**src/rtl/seq_fsm_pkg.sv**
```systemverilog
// -----------------------------------------------------------------------------
// seq_fsm_pkg
// Shared definitions for the parametrised Moore sequencer:
//   SEQ_IDLE      state encoding of IDLE (step k is encoded as k)
//   seq_exit_e    kind of return to IDLE, which selects the done/timeout pulse
//   seq_state_w   width of the binary state for a given number of steps
//   seq_step_pat  extracts one step pattern from the flattened pattern vector
// -----------------------------------------------------------------------------
package seq_fsm_pkg;

  localparam int SEQ_IDLE       = 0;
  localparam int SEQ_MAX_OUT_W  = 32;
  localparam int SEQ_MAX_FLAT_W = 15 * SEQ_MAX_OUT_W;

  typedef enum logic [1:0] {
    SEQ_EXIT_NONE,
    SEQ_EXIT_DONE,
    SEQ_EXIT_TIMEOUT
  } seq_exit_e;

  // IDLE plus n steps need n+1 binary codes.
  function automatic int seq_state_w(input int n);
    return $clog2(n + 1);
  endfunction

  // Returns the pattern of step k (1-based) in the low bits; bits above out_w
  // belong to the following step, so the caller slices [out_w-1:0].
  function automatic logic [SEQ_MAX_OUT_W-1:0] seq_step_pat(
    input logic [SEQ_MAX_FLAT_W-1:0] flat,
    input int                        out_w,
    input int                        k
  );
    logic [SEQ_MAX_FLAT_W-1:0] shifted;
    shifted = flat >> ((k - 1) * out_w);
    return shifted[SEQ_MAX_OUT_W-1:0];
  endfunction

endpackage

```
**src/rtl/seq_fsm_param_if.sv**
```systemverilog
// -----------------------------------------------------------------------------
// seq_fsm_param_if
// Control/status bundle of the sequencer.
//   master: drives start, skip, wait_req, abort, timeout_max; reads status
//   slave : the sequencer itself
// Status: zot (step pattern), step_idx (0 = IDLE), busy, done, timeout.
// SW must equal seq_state_w(NUM_STEPS) of the attached sequencer.
// -----------------------------------------------------------------------------
interface seq_fsm_param_if #(
  parameter int OUT_W  = 3,
  parameter int SW     = 2,
  parameter int WAIT_W = 4
);
  logic              start;
  logic              skip;
  logic              wait_req;
  logic              abort;
  logic [WAIT_W-1:0] timeout_max;
  logic [OUT_W-1:0]  zot;
  logic [SW-1:0]     step_idx;
  logic              busy;
  logic              done;
  logic              timeout;

  modport master (
    output start, skip, wait_req, abort, timeout_max,
    input  zot, step_idx, busy, done, timeout
  );

  modport slave (
    input  start, skip, wait_req, abort, timeout_max,
    output zot, step_idx, busy, done, timeout
  );
endinterface

```
**src/rtl/seq_fsm_param_wait_timer.sv**
```systemverilog
// -----------------------------------------------------------------------------
// seq_wait_timer
// Hold counter for the last sequencer step.
//   clk, rst_n : clock, asynchronous active-low reset
//   clr        : reset the count to zero (wins over inc)
//   inc        : count one held cycle
//   limit      : hold limit
//   expired    : count has reached limit (combinational compare)
// -----------------------------------------------------------------------------
module seq_wait_timer #(
  parameter int WAIT_W = 4
) (
  input  logic              clk,
  input  logic              rst_n,
  input  logic              clr,
  input  logic              inc,
  input  logic [WAIT_W-1:0] limit,
  output logic              expired
);

  logic [WAIT_W-1:0] cnt;

  always_ff @(posedge clk or negedge rst_n) begin
    if (!rst_n) begin
      cnt <= '0;
    end else if (clr) begin
      cnt <= '0;
    end else if (inc) begin
      cnt <= cnt + WAIT_W'(1);
    end
  end

  assign expired = (cnt == limit);

endmodule

```
**src/rtl/seq_fsm_param.sv**
```systemverilog
// -----------------------------------------------------------------------------
// seq_fsm_param
// Parametrised Moore sequencer: IDLE plus NUM_STEPS steps, each driving a
// programmable pattern on zot. Binary encoding, IDLE = 0, step k = k.
//   clk, rst_n : clock, asynchronous active-low reset
//   bus        : seq_fsm_param_if.slave (start/skip/wait_req/abort/timeout_max
//                in; zot/step_idx/busy/done/timeout out)
// Optional feature: define SEQ_TIMEOUT_EN to bound the last-step hold by
// timeout_max (timeout pulse on expiry). Without it the hold is unbounded,
// timeout_max is ignored and timeout stays 0.
// -----------------------------------------------------------------------------
module seq_fsm_param
  import seq_fsm_pkg::*;
#(
  parameter int                         NUM_STEPS = 3,
  parameter int                         OUT_W     = 3,
  parameter logic [NUM_STEPS*OUT_W-1:0] STEP_OUT  = 9'b001_111_101,
  parameter logic [OUT_W-1:0]           IDLE_OUT  = '0,
  parameter int                         SKIP_STEP = 2,
  parameter int                         WAIT_W    = 4
) (
  input logic           clk,
  input logic           rst_n,
  seq_fsm_param_if.slave bus
);

  localparam int            SW      = seq_state_w(NUM_STEPS);
  localparam int            NUM_ENC = 1 << SW;
  localparam logic [SW-1:0] IDLE_S  = SW'(SEQ_IDLE);
  localparam logic [SW-1:0] FIRST_S = SW'(1);
  localparam logic [SW-1:0] LAST_S  = SW'(NUM_STEPS);
  localparam logic [SW-1:0] SKIP_S  = SW'(SKIP_STEP);

  // Pattern per encoding; unused encodings map to IDLE_OUT.
  logic [OUT_W-1:0] pat_tbl [NUM_ENC];

  for (genvar g = 0; g < NUM_ENC; g++) begin : g_pat
    if (g >= 1 && g <= NUM_STEPS) begin : g_step
      localparam logic [SEQ_MAX_OUT_W-1:0] PAT =
        seq_step_pat(SEQ_MAX_FLAT_W'(STEP_OUT), OUT_W, g);
      assign pat_tbl[g] = PAT[OUT_W-1:0];
    end else begin : g_idle
      assign pat_tbl[g] = IDLE_OUT;
    end
  end

  logic [SW-1:0]    state, state_nxt;
  seq_exit_e        exit_kind;
  logic             timer_clr, timer_inc, timer_expired;
  logic [OUT_W-1:0] zot_q;
  logic             busy_q, done_q, timeout_q;

  // NOTE: every output of this block gets a default first, so no path can
  // leave one unassigned and infer a latch.
  always_comb begin
    state_nxt = state;
    exit_kind = SEQ_EXIT_NONE;
    timer_inc = 1'b0;

    if (state == IDLE_S) begin
      // abort in IDLE masks start.
      if (bus.start && !bus.abort) state_nxt = FIRST_S;
    end else if (state > LAST_S) begin
      state_nxt = IDLE_S;                    // unused encoding: silent recovery
    end else if (bus.abort) begin
      state_nxt = IDLE_S;
    end else if (state != LAST_S) begin
      if (state == SKIP_S && bus.skip) begin
        state_nxt = IDLE_S;
        exit_kind = SEQ_EXIT_DONE;
      end else begin
        state_nxt = state + FIRST_S;
      end
    end else if (!bus.wait_req) begin
      state_nxt = IDLE_S;
      exit_kind = SEQ_EXIT_DONE;
    end else if (timer_expired) begin
      state_nxt = IDLE_S;
      exit_kind = SEQ_EXIT_TIMEOUT;
    end else begin
      timer_inc = 1'b1;
    end

    // Count starts from zero on every entry into the last step.
    timer_clr = (state_nxt == LAST_S) && (state != LAST_S);
  end

  // All outputs are registered from the next state, so they move on the same
  // edge as the state register.
  // NOTE: sequential state uses non-blocking assignments so every register
  // samples pre-edge values regardless of statement order.
  always_ff @(posedge clk or negedge rst_n) begin
    if (!rst_n) begin
      state     <= IDLE_S;
      zot_q     <= IDLE_OUT;
      busy_q    <= 1'b0;
      done_q    <= 1'b0;
      timeout_q <= 1'b0;
    end else begin
      state     <= state_nxt;
      zot_q     <= pat_tbl[state_nxt];
      busy_q    <= (state_nxt != IDLE_S);
      done_q    <= (exit_kind == SEQ_EXIT_DONE);
      timeout_q <= (exit_kind == SEQ_EXIT_TIMEOUT);
    end
  end

`ifdef SEQ_TIMEOUT_EN
  seq_wait_timer #(.WAIT_W(WAIT_W)) u_wait_timer (
    .clk     (clk),
    .rst_n   (rst_n),
    .clr     (timer_clr),
    .inc     (timer_inc),
    .limit   (bus.timeout_max),
    .expired (timer_expired)
  );
`else
  // No counter: the last step holds for as long as wait_req stays high.
  logic [WAIT_W-1:0] unused_timeout_max;
  logic              unused_timer_ctl;
  assign timer_expired      = 1'b0;
  assign unused_timeout_max = bus.timeout_max;
  assign unused_timer_ctl   = timer_clr ^ timer_inc;
`endif

  assign bus.zot      = zot_q;
  assign bus.step_idx = state;
  assign bus.busy     = busy_q;
  assign bus.done     = done_q;
  assign bus.timeout  = timeout_q;

endmodule

```
**src/flat_wrapper.sv**
```systemverilog
// flat-port wrapper written by rule: the top's interface ports become plain ports
module seq_fsm_param_flat import seq_fsm_pkg::*;
#(
  parameter int                         NUM_STEPS = 3,
  parameter int                         OUT_W     = 3,
  parameter logic [NUM_STEPS*OUT_W-1:0] STEP_OUT  = 9'b001_111_101,
  parameter logic [OUT_W-1:0]           IDLE_OUT  = '0,
  parameter int                         SKIP_STEP = 2,
  parameter int                         WAIT_W    = 4
)
  (clk, rst_n, bus_start, bus_skip, bus_wait_req, bus_abort, bus_timeout_max, bus_zot, bus_step_idx, bus_busy, bus_done, bus_timeout);
  seq_fsm_param_if #(.OUT_W(OUT_W), .SW(2), .WAIT_W(WAIT_W)) bus_i ();
  input logic clk;
  input logic rst_n;
  input wire logic [$bits(bus_i.start)-1:0] bus_start;
  input wire logic [$bits(bus_i.skip)-1:0] bus_skip;
  input wire logic [$bits(bus_i.wait_req)-1:0] bus_wait_req;
  input wire logic [$bits(bus_i.abort)-1:0] bus_abort;
  input wire logic [$bits(bus_i.timeout_max)-1:0] bus_timeout_max;
  output wire logic [$bits(bus_i.zot)-1:0] bus_zot;
  output wire logic [$bits(bus_i.step_idx)-1:0] bus_step_idx;
  output wire logic [$bits(bus_i.busy)-1:0] bus_busy;
  output wire logic [$bits(bus_i.done)-1:0] bus_done;
  output wire logic [$bits(bus_i.timeout)-1:0] bus_timeout;
  assign bus_i.start = bus_start;
  assign bus_i.skip = bus_skip;
  assign bus_i.wait_req = bus_wait_req;
  assign bus_i.abort = bus_abort;
  assign bus_i.timeout_max = bus_timeout_max;
  assign bus_zot = bus_i.zot;
  assign bus_step_idx = bus_i.step_idx;
  assign bus_busy = bus_i.busy;
  assign bus_done = bus_i.done;
  assign bus_timeout = bus_i.timeout;
  seq_fsm_param #(.NUM_STEPS(NUM_STEPS), .OUT_W(OUT_W), .STEP_OUT(STEP_OUT), .IDLE_OUT(IDLE_OUT), .SKIP_STEP(SKIP_STEP), .WAIT_W(WAIT_W)) u_core (.clk(clk), .rst_n(rst_n), .bus(bus_i));
endmodule
```
**config.mk**
```make
export PLATFORM = asap7
export DESIGN_NAME = seq_fsm_param_flat
export DESIGN_NICKNAME = d
export VERILOG_FILES = /design/src/rtl/seq_fsm_pkg.sv /design/src/rtl/seq_fsm_param_if.sv /design/src/rtl/seq_fsm_param_wait_timer.sv /design/src/rtl/seq_fsm_param.sv /design/src/flat_wrapper.sv
export SDC_FILE = /design/constraint.sdc
export NUM_CORES = 1
export LEC_CHECK = 0
export ABC_AREA = 0
export BUFFER_PORTS_ARGS = -buffer_cell BUFx2_ASAP7_75t_R
export CORE_AREA = 1 1 5.1 5.3
export CORNER = TC
export DETAILED_ROUTE_END_ITERATION = 10
export DIE_AREA = 0 0 6.1 6.3
export SYNTH_ARGS = -nofsm -noshare
export SYNTH_HDL_FRONTEND = slang
export SYNTH_HIERARCHICAL = 1
export SYNTH_MINIMUM_KEEP_SIZE = 0
export SYNTH_SLANG_ARGS = --single-unit
```
**constraint.sdc**
```tcl
# times in ps, capacitances in fF
create_clock -name clk -period 415 [get_ports clk]
set_clock_uncertainty 5 [all_clocks]
set_input_delay 124.5 -clock clk [delete_from_list [all_inputs] [get_ports clk]]
set_output_delay 124.5 -clock clk [all_outputs]
set_load 1 [all_outputs]
```
==> reports/metrics.csv <==
metric,value,unit
areaGrowthSynthToFinish,43.5,%
cts_hold_buf,0,
antenna_left,0,
clock_power_share,36.7,%
multi_input_area,1.25,um^2
ys_seq_area_share,52.2,%
num_rows,15,
detailroute.wirelength.m4,14,um
r2r-start,u_core/bus.step_idx[1],
place_congestion,0.471,
clock_sinks,6,
crit_chain,INVx6 > BUFx2,
port_buffers,12,
post-dp-hpwl,56.9,um
grt_overflow,0,
p_leak,3.71,nW
required,286,ps
setup_viol,0,
rsz0062_at_grt,false,
syn_inst,31,
clkTransAtPathRegs,12,ps
power.total,35.3,uW
grt_usage,2.66,%
netSwitchingFraction,30.3,%
htree_levels,1,
yosys_warnings,33,
routed-wl-m3,25,um
max_stage_delay,91,ps
synth_compound_area_share,17.1,%
post-route-min-period,296,ps
p_int,24.6,uW
critPathLaunchType,register,
die-area,38.4,um^2
ys_ff_latch,6,
synth.area.top_cells,"DFFASRHQNx1, OA211x2, OA21x2, INVx1, AND3x1",
fin_util,38.1,%
fmax,3.38,GHz
setup_tns,0,ps
slew_headroom,73.3,%
regArea,2.27,um^2
seq_power_share,40.5,%
start_util,26.6,%
num_vias,277,
first_pass_iters,1,
p_comb_share,22.8,%
synth_comb_area_leader,buffers and inverters,
ys_types,15,
cts_buffers,3,
cts_tree,built,
synthFlopType,DFFASRHQNx1,
viasPerCell,3.55,
ys_top_cells_by_count,"DFFASRHQNx1, INVx1, OA211x2, OA21x2",
fin_nets,60,
startpoint,u_core/bus.step_idx[1],
cap_violations,0,
grt_pass1_vias,293,
synth-simple-area-share,11.7,%
fp.dieH,6.30,um
critPathMaxFanout,7,
grt_pass1_wl,117,um
worst_slew_pin_slew,85.5,ps
wl_m2,20,um
drt-wirelength-per-cell,0.846,um
crit_buf_inv,2,
cts_buffer_depth,2,
diodes,0,
io_pins,18,
ir_worst_vdd,0.927,mV
fillers,89,
hold_viol_final,0,
totalWireLength,66,um
post_cts_resized,0,
slew_viol_final,0,
layout-drive-gt1-share,47.9,%
cts_root_buf,BUFx2,
end_kind,primary output,
yosysTopAreaCell,DFFASRHQNx1,
synth_xor_area_share,0,%
routed.top_layer,M5,
arrival,167,ps
syn-cell-area,4.36,um^2
grt_max_degree,8,
hold_class,in -> async,
powerDensity,5650,nW/um^2
synthDominantCellAreaShare,52.2,%
post-route-period-util,71.4,%
avgSynthCellArea,0.141,um^2
clk_latency,35,ps
crit_slowest_cell,DFFASRHQNx1,
status,"finished, final reports clean",
critPathTopFamily,flip-flops,
synthAdderAreaFrac,0,%
drc,0,
cts_setup_buffers,0,
path_class,reg -> out,
ys_async_sr_fraction,100,%
p_sw,10.7,uW
initialDrtViolationCount,0,
die_x,6.10,um
core_area,16.4,um^2
[kinds of logic after synthesis]
group | after synthesis
other | 2
and+or+nand+nor | 5
DFF | 6
AOI/OAI and AO/OA | 7
buffers and inverters | 11
[power groups by stage]
stage / registers [mW] / logic [mW] / clock network (mW)
floorplan: 0.0139 / 0.00635 / 0
global placement: 0.0145 / 0.00809 / 0
detailed placement: 0.0145 / 0.00812 / 0
CTS: 0.0143 / 0.00815 / 0.0131
global route: 0.0145 / 0.00861 / 0.0139
finish: 0.0143 / 0.00804 / 0.0130
[cell usage in the layout (no fill, tap or decap)]
| master | instances |
|---|---|
| AND3x1 | 2 |
| AO21x1 | 1 |
| BUFx2 | 15 |
| DFFASRHQNx1 | 6 |
| INVx1 | 6 |
| INVx3 | 1 |
| INVx6 | 1 |
| NAND2x1 | 1 |
| NOR3x1 | 1 |
| OA211x2 | 3 |
| OA21x2 | 3 |
| OR3x1 | 1 |
| TIEHIx1 | 6 |
| TIELOx1 | 1 |
[per-layer routing]
metal / vias up / track usage (%)
M4: 4 / 1.83
M6: 0 / 0
M1: 121 / -
M7: - / 0
M3: 20 / 3.66
M5: 0 / 3.48
M2: 132 / 4.66
[flip-flops by register name, indices dropped and copies added, names as in the netlist]
name,cells
u_core/bus.done,1
u_core/bus.zot,3
u_core/bus.step_idx,2
[cell type report]
type / instances / area share [%]
Timing Repair Buffer: 12 / 14.0
Multi-Input combinational cell: 12 / 20.0
Inverter: 8 / 7.23
Tie cell: 7 / 4.90
Clock buffer: 3 / 3.50
Tap cell: 30 / 14.0
Sequential cell: 6 / 36.4
[worst paths after layout]
| path | end | slack [ps] | cells past startpoint |
|---|---|---|---|
| max in group asynchronous | u_core/bus.done | 313 | 1 |
| min | u_core/bus.zot[1] | 78 | 1 |
| min in group clk | u_core/bus.done | 82 | 1 |
| max reg2reg | u_core/bus.zot[0] | 234 | 3 |
| min reg2reg | u_core/bus.done | 82 | 1 |
| max | bus_step_idx[1] | 119 | 2 |
[stage by stage]
stage / setup slack [ps] / cells / hold WS (ps) / cell area (um^2)
floorplan: 194 / 36 / 68.4 / 4.58
global placement: 157 / 75 / 83.4 / 6.04
detailed placement: 158 / 75 / 83.5 / 6.04
CTS: 118 / 78 / 78.1 / 6.25
global route: 112 / 78 / 77.7 / 6.25
finish: 119 / 78 / 77.7 / 6.25
Note: power is estimated with default switching activity, not from simulation.
